--- src/rtl/m_mem_ctrl.sv ---
// M-stage data-memory controller: turns load/store ops into one handshaked
// bus transaction at a time, stalls the pipeline while busy, and formats
// byte enables, replicated write data and extended load data.
module m_mem_ctrl #(
    parameter int TO_W    = 8,
    parameter int TIMEOUT = 255
) (
    input  logic        clk,
    input  logic        reset,
    input  logic        m_valid,
    input  logic [1:0]  MemtoReg,
    input  logic [1:0]  storeOP,
    input  logic [2:0]  DextOP,
    input  logic [31:0] ALU_C,
    input  logic [31:0] GRF_RD2,
    output logic        stall_M,
    output logic        done_M,
    output logic [31:0] rdata_M,
    output logic        align_err,
    output logic        bus_err,
    output logic        bus_req,
    output logic        bus_we,
    output logic [31:0] bus_addr,
    output logic [3:0]  bus_be,
    output logic [31:0] bus_wdata,
    input  logic        bus_gnt,
    input  logic        bus_rvalid,
    input  logic [31:0] bus_rdata
);

    typedef enum logic [1:0] {IDLE, REQ, WAIT_R, DONE} state_t;

    // Abort fires on the edge that ends the TIMEOUT-th busy cycle
    localparam logic [TO_W-1:0] CNT_LAST = TO_W'(TIMEOUT - 1);

    state_t          state;
    logic [TO_W-1:0] cnt;
    logic [1:0]      op_alo;
    logic [2:0]      op_dext;

    logic        is_store, is_load, access, misal, start;
    logic [3:0]  be_next;
    logic [31:0] wdata_next, ext_data;
    logic [7:0]  rd_byte;
    logic [15:0] rd_half;

    assign is_store = (storeOP != 2'b00);
    assign is_load  = (MemtoReg == 2'b01);
    assign access   = m_valid & (is_store | is_load);
    assign start    = (state == IDLE) & access & ~misal;

    // Stall covers the accepting IDLE cycle plus every bus-busy cycle
    assign stall_M   = ~reset & (start | (state == REQ) | (state == WAIT_R));
    assign align_err = ~reset & (state == IDLE) & access & misal;

    // Alignment check; a store decides the op even if MemtoReg also says load
    always_comb begin
        misal = 1'b0;
        if (is_store) begin
            case (storeOP)
                2'b01:   misal = (ALU_C[1:0] != 2'b00);
                2'b10:   misal = ALU_C[0];
                default: misal = 1'b0;
            endcase
        end else begin
            case (DextOP)
                3'd1, 3'd2: misal = 1'b0;
                3'd3, 3'd4: misal = ALU_C[0];
                default:    misal = (ALU_C[1:0] != 2'b00);
            endcase
        end
    end

    // Store lane formatting; loads read the whole word
    always_comb begin
        be_next    = 4'b1111;
        wdata_next = 32'h0;
        case (storeOP)
            2'b01: wdata_next = GRF_RD2;
            2'b10: begin
                be_next    = ALU_C[1] ? 4'b1100 : 4'b0011;
                wdata_next = {2{GRF_RD2[15:0]}};
            end
            2'b11: begin
                be_next    = 4'b0001 << ALU_C[1:0];
                wdata_next = {4{GRF_RD2[7:0]}};
            end
            default: ;
        endcase
    end

    // Little-endian lane pick and extension of returned read data
    always_comb begin
        rd_byte  = bus_rdata[{op_alo, 3'b000} +: 8];
        rd_half  = bus_rdata[{op_alo[1], 4'b0000} +: 16];
        ext_data = bus_rdata;
        case (op_dext)
            3'd1:    ext_data = {24'h0, rd_byte};
            3'd2:    ext_data = {{24{rd_byte[7]}}, rd_byte};
            3'd3:    ext_data = {16'h0, rd_half};
            3'd4:    ext_data = {{16{rd_half[15]}}, rd_half};
            default: ext_data = bus_rdata;
        endcase
    end

    // Transaction FSM with registered bus signals and completion flags
    always_ff @(posedge clk or posedge reset) begin
        if (reset) begin
            state     <= IDLE;
            cnt       <= '0;
            rdata_M   <= 32'h0;
            done_M    <= 1'b0;
            bus_err   <= 1'b0;
            bus_req   <= 1'b0;
            bus_we    <= 1'b0;
            bus_addr  <= 32'h0;
            bus_be    <= 4'h0;
            bus_wdata <= 32'h0;
            op_alo    <= 2'b00;
            op_dext   <= 3'd0;
        end else begin
            done_M  <= 1'b0;
            bus_err <= 1'b0;
            case (state)
                IDLE: if (start) begin
                    bus_req   <= 1'b1;
                    bus_we    <= is_store;
                    bus_addr  <= {ALU_C[31:2], 2'b00};
                    bus_be    <= be_next;
                    bus_wdata <= wdata_next;
                    op_alo    <= ALU_C[1:0];
                    op_dext   <= DextOP;
                    cnt       <= '0;
                    state     <= REQ;
                end
                REQ: begin
                    if (bus_gnt && bus_we) begin
                        bus_req <= 1'b0;
                        done_M  <= 1'b1;
                        state   <= DONE;
                    end else if (cnt == CNT_LAST) begin
                        bus_req <= 1'b0;
                        rdata_M <= 32'h0;
                        bus_err <= 1'b1;
                        done_M  <= 1'b1;
                        state   <= DONE;
                    end else begin
                        cnt <= cnt + 1'b1;
                        if (bus_gnt) begin
                            bus_req <= 1'b0;
                            state   <= WAIT_R;
                        end
                    end
                end
                WAIT_R: begin
                    if (bus_rvalid) begin
                        rdata_M <= ext_data;
                        done_M  <= 1'b1;
                        state   <= DONE;
                    end else if (cnt == CNT_LAST) begin
                        rdata_M <= 32'h0;
                        bus_err <= 1'b1;
                        done_M  <= 1'b1;
                        state   <= DONE;
                    end else begin
                        cnt <= cnt + 1'b1;
                    end
                end
                default: state <= IDLE;
            endcase
        end
    end

endmodule

--- config.mk ---
export PLATFORM = asap7
export DESIGN_NAME = m_mem_ctrl
export DESIGN_NICKNAME = d
export VERILOG_FILES = /design/src/rtl/m_mem_ctrl.sv
export SDC_FILE = /design/constraint.sdc
export NUM_CORES = 1
export LEC_CHECK = 0
export ABC_AREA = 1
export BUFFER_PORTS_ARGS = -buffer_cell BUFx2_ASAP7_75t_R
export CAP_MARGIN = 30
export CORE_MARGIN = 1
export CORE_UTILIZATION = 35
export CORNER = TC
export DETAILED_ROUTE_END_ITERATION = 10
export GPL_TIMING_DRIVEN = 0
export SETUP_SLACK_MARGIN = 10.0
export SLEW_MARGIN = 15
export SYNTH_ARGS = -nofsm -noshare
export SYNTH_HDL_FRONTEND = slang
export SYNTH_SLANG_ARGS = --single-unit
--- constraint.sdc ---
# times in ps, capacitances in fF
create_clock -name clk -period 510 [get_ports clk]
set_input_delay 51 -clock clk [delete_from_list [all_inputs] [get_ports clk]]
set_output_delay 51 -clock clk [all_outputs]
set_load 1 [all_outputs]
--- asap7_excerpts/config.mk ---
# Some lines of asap7/config.mk
# The design's config.mk overrides what is set with ?=.
export DONT_USE_CELLS          = *x1p*_ASAP7* *xp*_ASAP7*
export DONT_USE_CELLS          += SDF* ICG*
export PLACE_DENSITY ?= 0.60
export MIN_ROUTING_LAYER       ?= M2
export MIN_CLK_ROUTING_LAYER   ?= M4
export MAX_ROUTING_LAYER       ?= M7
--- asap7_excerpts/tech.lef ---
# Some lines of asap7/lef/asap7_tech_1x_201209.lef
LAYER M1
  TYPE ROUTING ;
  DIRECTION VERTICAL ;
  PITCH 0.036 ;
  WIDTH 0.018 ;
END M1
LAYER M2
  TYPE ROUTING ;
  DIRECTION HORIZONTAL ;
  WIDTH 0.018 ;
  PITCH 0.045 0.036 ;
END M2
LAYER M3
  TYPE ROUTING ;
  DIRECTION VERTICAL ;
  PITCH 0.036 ;
  WIDTH 0.018 ;
END M3
LAYER M4
  TYPE ROUTING ;
  DIRECTION HORIZONTAL ;
  PITCH 0.048 ;
  WIDTH 0.024 ;
END M4
LAYER M5
  TYPE ROUTING ;
  DIRECTION VERTICAL ;
  PITCH 0.048 ;
  WIDTH 0.024 ;
END M5
LAYER M6
  TYPE ROUTING ;
  DIRECTION HORIZONTAL ;
  PITCH 0.064 ;
  WIDTH 0.032 ;
END M6
LAYER M7
  TYPE ROUTING ;
  DIRECTION VERTICAL ;
  PITCH 0.064 ;
  WIDTH 0.032 ;
  TYPE ROUTING ;
  DIRECTION VERTICAL ;
END M7
# Some lines of asap7/lef/asap7sc7p5t_28_R_1x_220121a.lef
SITE asap7sc7p5t
  CLASS CORE ;
  SIZE 0.054 BY 0.270 ;
END asap7sc7p5t
--- asap7_excerpts/setRC.tcl ---
# Some lines of asap7/setRC.tcl
# kohm/um and fF/um, for estimates until the routed wires are extracted.
set_layer_rc -layer M2 -resistance 4.62311E-02 -capacitance 1.84542E-01
set_layer_rc -layer M3 -resistance 3.63251E-02 -capacitance 1.53955E-01
set_layer_rc -layer M4 -resistance 2.03083E-02 -capacitance 1.89434E-01
set_layer_rc -layer M5 -resistance 1.93005E-02 -capacitance 1.71593E-01
set_layer_rc -layer M6 -resistance 1.18619E-02 -capacitance 1.76146E-01
set_layer_rc -layer M7 -resistance 1.25311E-02 -capacitance 1.47030E-01
set_wire_rc -signal -resistance 3.23151E-02 -capacitance 1.73323E-01
set_wire_rc -clock -resistance 5.13971E-02 -capacitance 1.44549E-01
--- asap7_excerpts/cells.lib ---
/* Parts of the Liberty data used for synthesis and timing (excerpt, values as in the source). It
   holds, for a selection of cell families, the type with the most instances after synthesis of run
   1. It also covers part of the worst setup path after synthesis of run 1. Some of that path's arcs
   have their delay table, in full. Units and nominal conditions, the same in each file, are given
   once. Other cells, attributes and tables are omitted. */
/* asap7/lib/NLDM/asap7sc7p5t_INVBUF_RVT_TT_nldm_220122.lib.gz */
library (asap7sc7p5t_INVBUF_RVT_TT_nldm_211120) {
  delay_model : table_lookup;
  capacitive_load_unit (1,ff);
  leakage_power_unit : "1pW";
  time_unit : "1ps";
  voltage_unit : "1V";
  nom_temperature : 25;
  nom_voltage : 0.7;
  operating_conditions (PVT_0P7V_25C) {
    process : 1;
    temperature : 25;
    voltage : 0.7;
  }
  lu_table_template (delay_template_7x7_x1) {
    variable_1 : input_net_transition;
    variable_2 : total_output_net_capacitance;
  }
  cell (INVx1_ASAP7_75t_R) {
    area : 0.04374;
    leakage_power () {
      value : 51.1588;
    }
    pin (Y) {
      direction : output;
      function : "!A";
      max_capacitance : 46.08;
      timing () {
        related_pin : "A";
        timing_sense : negative_unate;
        timing_type : combinational;
        cell_rise (delay_template_7x7_x1) {
          index_1 ("5, 10, 20, 40, 80, 160, 320");
          index_2 ("0.72, 1.44, 2.88, 5.76, 11.52, 23.04, 46.08");
          values ( \
            "6.90715, 9.84125, 15.5755, 26.9756, 49.6911, 95.0852, 185.841", \
            "8.69936, 11.6159, 17.3129, 28.738, 51.4415, 96.774, 187.526", \
            "11.5932, 15.2686, 21.1646, 32.4575, 55.0418, 100.506, 191.151", \
            "15.6899, 20.6986, 28.2361, 39.9619, 62.513, 107.798, 198.791", \
            "21.0838, 28.1233, 38.7407, 54.3196, 77.9532, 123.03, 213.516", \
            "28.5652, 38.3047, 53.061, 74.7708, 106.1, 154.007, 243.749", \
            "38.8422, 52.0426, 72.259, 102.852, 146.785, 210.057, 305.864" \
          );
        }
      }
    }
    pin (A) {
      direction : input;
      capacitance : 0.619928;
    }
  }
}
/* asap7/lib/NLDM/asap7sc7p5t_SEQ_RVT_TT_nldm_220123.lib */
library (asap7sc7p5t_SEQ_RVT_TT_nldm_220123) {
  cell (DFFASRHQNx1_ASAP7_75t_R) {
    area : 0.37908;
    leakage_power () {
      value : 288.555;
    }
    pin (QN) {
      direction : output;
      function : "IQN";
      max_capacitance : 46.08;
    }
    pin (CLK) {
      direction : input;
      capacitance : 0.462899;
    }
    pin (D) {
      direction : input;
      capacitance : 0.561679;
    }
    pin (RESETN) {
      direction : input;
      capacitance : 0.73979;
    }
    pin (SETN) {
      direction : input;
      capacitance : 1.07945;
    }
    ff (IQN,IQNN) {
      clear : "!SETN";
      clocked_on : "CLK";
      next_state : "!D";
      preset : "!RESETN";
    }
  }
}
/* asap7/lib/NLDM/asap7sc7p5t_SIMPLE_RVT_TT_nldm_211120.lib.gz */
library (asap7sc7p5t_SIMPLE_RVT_TT_nldm_211120) {
  lu_table_template (delay_template_7x7_x1) {
    variable_1 : input_net_transition;
    variable_2 : total_output_net_capacitance;
  }
  cell (AND3x1_ASAP7_75t_R) {
    area : 0.08748;
    pin (Y) {
      direction : output;
      function : "(A * B * C)";
      max_capacitance : 46.08;
      timing () {
        related_pin : "B";
        timing_sense : positive_unate;
        timing_type : combinational;
        cell_rise (delay_template_7x7_x1) {
          index_1 ("5, 10, 20, 40, 80, 160, 320");
          index_2 ("0.72, 1.44, 2.88, 5.76, 11.52, 23.04, 46.08");
          values ( \
            "22.9573, 26.7061, 33.1734, 44.982, 67.8443, 113.285, 204.001", \
            "24.1001, 27.8392, 34.2918, 46.1185, 68.9829, 114.424, 205.138", \
            "26.3619, 30.0796, 36.5231, 48.3377, 71.2109, 116.645, 207.375", \
            "30.2558, 34.1009, 40.6426, 52.5282, 75.4107, 120.863, 211.598", \
            "36.0929, 39.9638, 46.6283, 58.6928, 81.8073, 127.282, 218.033", \
            "44.0733, 48.1499, 54.9234, 67.0659, 90.2441, 136.11, 226.82", \
            "55.2132, 59.7234, 66.812, 79.244, 102.313, 148.075, 239.221" \
          );
        }
      }
    }
    pin (A) {
      direction : input;
      capacitance : 0.589755;
    }
    pin (B) {
      direction : input;
      capacitance : 0.553015;
    }
    pin (C) {
      direction : input;
      capacitance : 0.55229;
    }
  }
  cell (NOR2x1_ASAP7_75t_R) {
    area : 0.08748;
    leakage_power () {
      value : 82.0628;
    }
    pin (Y) {
      direction : output;
      function : "(!A * !B)";
      max_capacitance : 46.08;
    }
    pin (A) {
      direction : input;
      capacitance : 1.00136;
    }
    pin (B) {
      direction : input;
      capacitance : 1.01718;
    }
  }
}
Word-level counts from Yosys, hierarchy flattened. Index checks and enable logic that the tools add are counted.

Register bits: 117. Input bits: 108. Output and inout port bits: 106. Word-level logic and storage cells: 97.

Add/sub/neg operators: 1. Eq/ne operators: 20. Shifts and indexed selects: 3. Mux-type cells: 35. Bitwise operators: 12. Reduce and logical (&&, ||, !) cells: 14.

Operators with widths (number): 32-bit one-hot mux with 4 select lines (1); 32-bit 2-to-1 mux (3); 32-bit one-hot mux with 3 select lines (1); 32-bit one-hot mux with 2 select lines (1); 8-bit 2-to-1 mux (4); 32-bit by 6-bit indexed part select with 16-bit output (1); 32-bit by 6-bit indexed part select with 8-bit output (1); 8-bit one-hot mux with 3 select lines (1); 3-bit by 2-bit equality test with 1-bit output, second input constant (4); 2-bit 2-to-1 mux (6); 1-bit 2-to-1 mux (10); 1-bit one-hot mux with 2 select lines (5); 8-bit by 1-bit adder with 8-bit output, second input constant (1); 8-bit equality test, second input constant (1); 4-bit one-hot mux with 2 select lines (1); 2-bit nonzero test (4); 1-bit bitwise AND (7); 2-bit by 1-bit equality test with 1-bit output, second input constant (3); 2-bit equality test, second input constant (3); 3-bit by 1-bit equality test with 1-bit output, second input constant (2); 3-bit equality test, second input constant (2); 2-bit != test, second input constant (3); 2-bit one-hot mux with 3 select lines (1); 3-bit AND reduction (2); 12 further kinds (17).

Longest topological paths before layout. Gate-level depths: netlist of run 1.

Word-level depth: 9. Mapped depth: 10. Depth with buffers taken out: 8.

Worst setup path before layout of run 1. OpenSTA, ideal clock, no wires.

Path kind: input port to output port. Start point: in reset. End point: out align_err. Arrival: 487.4 ps. Data required time: 459.0 ps. Slack: -28.4 ps. Stages: 2. Path buffers: 0. Cell sequence: INVx1 -> AND3x1.

Longest elaborated chain between the ends: 4.

RTL lines: start, declared (line 9) `input logic reset,`; 1-bit inverter (line 54) `assign align_err = ~reset & (state == IDLE) & access & misal;`; 1-bit bitwise AND (3 in a row) (line 54); end, declared (line 19) `output logic align_err,`.

No other way between the ends.

Final worst setup path of run 1.
Start point: reg state[1]. End point: out stall_M.

Longest elaborated chain between the ends: 6. Elaborated cells between the ends (all ways): 8. Those cells by class: eq/ne (2); bitwise (5); reduce/logical (1).

RTL lines: start, declared (line 36) `state_t state;`; start signal, assigned (line 109) `state <= IDLE;`; start signal, assigned (line 134) `state <= REQ;`; start signal, assigned (line 140) `state <= DONE;`; 2-bit logical NOT (line 50) `assign start = (state == IDLE) & access & ~misal;`; 1-bit bitwise AND (2 in a row) (line 50); 1-bit OR (line 53) `assign stall_M = ~reset & (start | (state == REQ) | (state == WAIT_R));`; 1-bit OR (*) (line 53); 1-bit bitwise AND (*) (line 53); end, declared (line 16) `output logic stall_M,`.

Every way passes the cells marked *; elsewhere a longest branch is shown, timed or not.

The excerpt's cells in the synthesized netlist of run 1.
Cells by type: INVx1 (number 133, area of all instances 5.817 µm²); DFFASRHQNx1 (number 117, area of all instances 44.352 µm²); NOR2x1 (number 102, area of all instances 8.923 µm²); AND3x1 (number 42, area of all instances 3.674 µm²); other types (26) (number 401, area of all instances 40.460 µm²); total (number 795, area of all instances 103.226 µm²).

Slew, load and delay along the worst setup path after synthesis of run 1. OpenSTA, ideal clock, no wires.

Path kind: input port to output port. Arrival at the input port: 51.0 ps.

Arcs: INVx1 (arc A->Y, edges fall->rise, input transition 0.0 ps, load 87.68 fF, cell delay 348.0 ps, arrival at the output 399.0 ps); AND3x1 (arc B->Y, edges rise->rise, input transition 764.1 ps, load 1.00 fF, cell delay 88.4 ps, arrival at the output 487.4 ps).

Arrival: 487.4 ps. Data required time: 459.0 ps. Slack: -28.4 ps.

==> results of run 1 <==
## flip-flops by register name, indices dropped and copies added, names as in the netlist
| signal | cells |
|---|---|
| bus_wdata | 32 |
| rdata_M | 32 |
| bus_addr | 30 |
| cnt | 8 |
| bus_be | 4 |
| op_dext | 3 |
| op_alo | 2 |
| state | 2 |
| bus_err | 1 |
| bus_req | 1 |
| bus_we | 1 |
| done_M | 1 |
## area by class of cell
class	instances	share of cell area
clock buffers	23	0.03216
repair buffers	272	0.1492
well taps	126	0.02666
plain buffers	42	0.03057
clock inverters	9	0.005607
tie cells	119	0.03777
multi-input cells	495	0.3507
flip-flops and latches	117	0.3218
inverters	139	0.04559
## worst min-delay path, cell delays in order
cell and delay [ps]:
BUFx2 15, BUFx2 17, AO21x1 20
## logic make-up after synthesis
family | synth area share
buffers and inverters | 0.1013
AO/OA/AOI/OAI | 0.2195
AND/OR/NAND/NOR | 0.2456
XOR/XNOR | 0.003107
other | 0.0008475
flip-flops | 0.4297
## worst max-delay path by stage
stage,cells past startpoint,endpoint
5_1_grt,7,stall_M
6_report,7,stall_M
3_5_place_dp,10,stall_M
2_1_floorplan,2,align_err
4_1_cts,7,stall_M
3_3_place_gp,4,align_err
## cell usage in the layout (no fill, tap or decap), types with 19 or more instances in the layout
master and count:
AO21x2 38, AO21x1 69, TIEHIx1 117, INVx1 132
NAND2x1 100, BUFx2 292, AND3x1 42, BUFx10 20
NOR2x1 102, OAI21x1 61, AND2x2 19, DFFASRHQNx1 117
## power groups by stage
stage          Clock (mW)  Combinational, mW  Sequential, mW
2_1_floorplan           0              0.685           0.514
5_1_grt             0.322              0.956           0.525
3_5_place_dp            0              0.903           0.523
4_1_cts             0.313              0.912           0.519
3_3_place_gp            0              0.898           0.523
6_report            0.309              0.907           0.517
## per-layer routing
| metal | vias up | global-route usage | part of all wire |
|---|---|---|---|
| M4 | 143 | 0.02968 | 0.089 |
| M7 | - | 0 | 0 |
| M3 | 453 | 0.1556 | 0.45 |
| M1 | 3203 | - | - |
| M5 | 0 | 0.03283 | 0.054 |
| M6 | 0 | 0 | 0 |
| M2 | 4380 | 0.1944 | 0.40 |
## stage by stage
| step | hold WS, ps | cells |
|---|---|---|
| 6_report | 5.045 | 1342 |
| 5_1_grt | -0.1321 | 1342 |
| 4_1_cts | 0.8112 | 1330 |
| 3_5_place_dp | 68.97 | 1248 |
| 3_3_place_gp | 68.51 | 1246 |
| 2_1_floorplan | 58.14 | 912 |
## what timing repair did
action	4_1_cts	5_1_grt
hold endpoints to repair	89	12
hold buffers	50	12
resized for setup	0	0
==> impl_metrics.json, run 1 <==
{
  "slew-limit-headroom": 0.6514,
  "hp-class": "input pin to flip-flop",
  "clkSinkCount": 117,
  "synth_seq_cells": 117,
  "yosysWarnings": 1,
  "yosysTopAreaCell": "DFFASRHQNx1",
  "route.m4.wl_um": 228,
  "drt_wl_total_mm": 2.555,
  "route.detailed.drc": 0,
  "clock_latency_ps": 86,
  "p_int_mw": 1.043,
  "power_frac_comb": 0.523,
  "place_congestion": 0.5580,
  "first_global_vias": 7699,
  "seqPwrFrac": 0.298,
  "slowest_delay_ps": 82,
  "syn-instance-count": 795,
  "design.core.area_um2": 291.2,
  "synth.cell_area_um2": 103.2,
  "cp-start-kind": "flip-flop",
  "cts.htree.levels": 4,
  "io_buffers": 208,
  "m3_length_mm": 1.162,
  "whs_path_depth": 3,
  "crit_required_ps": 459,
  "cts_tree": "built",
  "ys.flop_type": "DFFASRHQNx1",
  "path_class": "flip-flop to output port",
  "place_hpwl_mm": 1.949,
  "worst_r2r_endpoint": "rdata_M[23]",
  "fmax_mhz": 2327,
  "crit_buf_inv": 3,
  "rsz0062_at_grt": "no",
  "reg2reg_depth": 7,
  "fill_cells": 1643,
  "r2r_start": "op_alo[0]",
  "dr.first_iter.drc_count": 175,
  "die_h_um": 19.17,
  "yosysSeqAreaShare": 0.4297,
  "avgSynthCellArea_um2": 0.1298,
  "outcome": "completed",
  "grt_usage": 0.08356,
  "clkPwrFrac": 0.178,
  "async_flop_share": 1.000,
  "postCtsSetupBuffers": 0,
  "cellPowerDensity_mw_per_mm2": 12580,
  "worstMarginPinSlew_ps": 111.5,
  "die_w_um": 19.17,
  "synth_most_common_cell": "INVx1",
  "grt_max_degree": 43,
  "fp-row-count": 63,
  "setup_tns_ps": 0,
  "yosysTopAreaCellShare": 0.4297,
  "grt-ovfl-total": 0,
  "path_max_fanout": 10,
  "io-pin-count": 214,
  "fin_crit_ps": 429.7,
  "r2r_slack_ps": 177,
  "arrival_ps": 379,
  "path_cells": "AND3x1, NAND2x1, NOR2x2, BUFx12f, BUFx6f, OA21x2, BUFx2",
  "skew_ps": 7.848,
  "drt-pass1-iter-count": 4,
  "drt-wirelength-per-cell_um": 1.904,
  "setup_viol": 0,
  "antenna_left": 0,
  "fin_ws_ps": 80.33,
  "place_area_um2": 128.1,
  "drive_gt1_frac": 0.3544,
  "power_mw": 1.734,
  "ys_top_cells_by_count": "INVx1, DFFASRHQNx1, NOR2x1",
  "area_delta_synth_final_pct": 33.52,
  "cp-end-kind": "output port",
  "cts_buffers": 17,
  "via_per_inst": 6.095,
  "peakVddDrop_mv": 3.761,
  "p_sw_uw": 690.8,
  "start_util": 0.3545,
  "critPathTopFamily": "simple AND/OR/NAND/NOR gates",
  "swShare": 0.3984,
  "min-delay-start": "ALU_C[14]",
  "power.leakage_nw": 95.75,
  "fin_crit_sh": 0.8425,
  "clkTransAtPathRegs_ps": 16,
  "num_vias": 8179,
  "cts_max_path_buffers": 2,
  "antenna_cells": 0,
  "cap_violations": 0,
  "grt_pass1_wl_mm": 3.885,
  "final_hold_viol_count": 0,
  "synth.distinct_cells": 30,
  "design_area_um2": 137.8,
  "drv_slew": 0,
  "cts-root-buf": "BUFx4",
  "crit_slowest_cell": "DFFASRHQNx1",
  "routedLengthm2_mm": 1.027,
  "hold_end": "bus_addr[14]",
  "multi_input_area_um2": 48.33,
  "finish.utilization": 0.4733,
  "synth.area.top_cells": "DFFASRHQNx1, NOR2x1, NAND2x1",
  "final-seq-area_um2": 44.35,
  "cp-startpoint": "state[1]",
  "die_area_um2": 367.6,
  "post-place-ws_ps": 129.7,
  "layout.nets": 1311
}
(Power assumes the default switching activity.)
==> run 2, diff against run 1 <==
==> constraint.sdc (replaced) <==
# times in ps, capacitances in fF
create_clock -name clk -period 420 [get_ports clk]
set_input_delay 42 -clock clk [delete_from_list [all_inputs] [get_ports clk]]
set_output_delay 42 -clock clk [all_outputs]
set_load 1 [all_outputs]
==> run 2 against run 1 <==
Net effect: combinational power up 23%; via count increased by 4.8%; hold slack lost 2.8 ps; setup slack worse by 52 ps; clock power grew 21%; critical path depth increased by 1; routed wire length is 3.1% higher; first-iteration DRC count is 5.1% lower; power increased by 23%; critical endpoint unchanged; largest power group unchanged.
==> impl_metrics.json, run 2 (synthesized netlist as in run 1, its figures left out) <==
{
  "finish.utilization": 0.4935,
  "die_w_um": 19.17,
  "cp-endpoint": "stall_M",
  "p_int_mw": 1.279,
  "drive_gt1_frac": 0.3943,
  "layout.nets": 1391,
  "crit_slowest_cell": "DFFASRHQNx1",
  "io_buffers": 208,
  "area_delta_synth_final_pct": 39.21,
  "antenna_left": 0,
  "fin_crit_ps": 391.8,
  "start_util": 0.3545,
  "place_area_um2": 128.1,
  "cts_buffers": 17,
  "routedLengthm2_mm": 1.039,
  "design_area_um2": 143.7,
  "worstMarginPinSlew_ps": 110.4,
  "swShare": 0.3978,
  "route.detailed.drc": 0,
  "cp-start-kind": "flip-flop",
  "path_class": "flip-flop to output port",
  "setup_tns_ps": 0,
  "design.core.area_um2": 291.2,
  "critPathMostFrequentCell": "BUFx2",
  "m3_length_mm": 1.220,
  "fin_crit_sh": 0.9328,
  "cts_tree": "built",
  "first_global_vias": 8144,
  "clock_latency_ps": 85,
  "reg2reg_depth": 7,
  "top_regs": "bus_wdata: 32 flops, rdata_M: 32 flops, bus_addr: 30 flops",
  "cts.htree.levels": 4,
  "place_hpwl_mm": 1.949,
  "clkSinkCount": 117,
  "worst_r2r_endpoint": "rdata_M[23]",
  "die_h_um": 19.17,
  "drt_wl_total_mm": 2.635,
  "skew_ps": 7.445,
  "cp-end-kind": "output port",
  "power.leakage_nw": 101.4,
  "dr.first_iter.drc_count": 166,
  "num_vias": 8572,
  "peakVddDrop_mv": 4.616,
  "grt_max_degree": 43,
  "power_frac_comb": 0.528,
  "cts-root-buf": "BUFx4",
  "crit_required_ps": 378,
  "rsz0062_at_grt": "no",
  "clkPwrFrac": 0.177,
  "io-pin-count": 214,
  "hp-class": "input pin to flip-flop",
  "cts_max_path_buffers": 2,
  "path_cells": "BUFx2, AND3x1, NAND2x1, NOR2x2, BUFx12f, BUFx6f, OA21x2, BUFx2",
  "path_max_fanout": 10,
  "cp-startpoint": "state[0]",
  "slew-limit-headroom": 0.6551,
  "drt-pass1-iter-count": 4,
  "r2r_start": "op_alo[0]",
  "whs_ps": 2.244,
  "place_congestion": 0.5580,
  "final_hold_viol_count": 0,
  "r2r_slack_ps": 87,
  "fp-row-count": 63,
  "outcome": "completed",
  "route.m4.wl_um": 237,
  "drt-wirelength-per-cell_um": 1.853,
  "cellPowerDensity_mw_per_mm2": 14780,
  "arrival_ps": 350,
  "setup_viol": 0,
  "p_sw_uw": 845.1,
  "final_cell_mix": "BUFx2, INVx1, DFFASRHQNx1, TIEHIx1, NOR2x1",
  "grt_pass1_wl_mm": 4.033,
  "seqPwrFrac": 0.296,
  "via_per_inst": 6.028,
  "antenna_cells": 0,
  "grt_usage": 0.08653,
  "post_cts_resized": 0,
  "grt-ovfl-total": 0,
  "cap_violations": 0,
  "final_common_cell": "BUFx2",
  "slowest_delay_ps": 55,
  "fmax_mhz": 2553,
  "die_area_um2": 367.6,
  "clkTransAtPathRegs_ps": 15,
  "drv_slew": 0
}
[run 2: cell types whose count changed in the layout (fill, tap and decap cells not counted)]
cell / previous run / this run
BUFx2: 292 / 369
BUFx3: 6 / 9
[run 2: area by class of cell]
| cell class | count | area, um^2 |
|---|---|---|
| Sequential cell | 117 | 44.35 |
| Timing Repair Buffer | 352 | 26.43 |
| Inverter | 139 | 6.284 |
| Buffer | 42 | 4.214 |
| Clock inverter | 9 | 0.7727 |
| Tie cell | 119 | 5.205 |
| Clock buffer | 23 | 4.432 |
| Fill cell | 1637 | 147.5 |
| Tap cell | 126 | 3.674 |
| Multi-Input combinational cell | 495 | 48.33 |
[run 2: worst max-delay path, delay by kind of cell (launching register included)]
| family | cells | cell delay [ps] |
|---|---|---|
| and+or+nand+nor | 3 | 75 |
| buffers and inverters | 4 | 103 |
| AOI/OAI and AO/OA | 1 | 25 |
| DFF | 1 | 55 |
[run 2: power by group through the flow]
stage	logic, mW	clock network, mW	registers [mW]
3_5_place_dp	1.10	0	0.635
2_1_floorplan	0.832	0	0.624
5_1_grt	1.18	0.390	0.636
3_3_place_gp	1.09	0	0.635
6_report	1.12	0.375	0.628
4_1_cts	1.12	0.380	0.630
[run 2: layer usage]
metal,GRT usage,share of wire,vias up
M4,0.02968,0.090,136
M2,0.1989,0.39,4607
M7,0,0,-
M5,0.03171,0.053,2
M6,0,0,0
M3,0.1657,0.46,464
M1,-,-,3363
[run 2: repair_timing]
action,in CTS,in global routing
setup buffers,1,2
hold buffers,132,7
endpoints found under the setup margin,1,1
pin swaps,1,0
hold endpoints to repair,128,7
cloned,0,0
[run 2: worst min path at each step]
stage                  startpoint           end  depth (start not counted)
global route             ALU_C[0]     op_alo[0]                          3
finish              bus_rdata[20]   rdata_M[20]                          4
floorplan              GRF_RD2[0]  bus_wdata[0]                          1
CTS                  bus_rdata[0]    rdata_M[0]                          4
global placement        ALU_C[17]  bus_addr[17]                          2
detailed placement      ALU_C[20]  bus_addr[20]                          2
[run 2: metrics by stage]
stage          power (mW)  worst slack, ps  std cells
3_3_place_gp        1.726           -10.29       1246
6_report            2.124            28.23       1422
5_1_grt             2.207            12.86       1422
3_5_place_dp        1.732            57.73       1248
4_1_cts             2.132            24.00       1413
2_1_floorplan       1.456            99.14        912
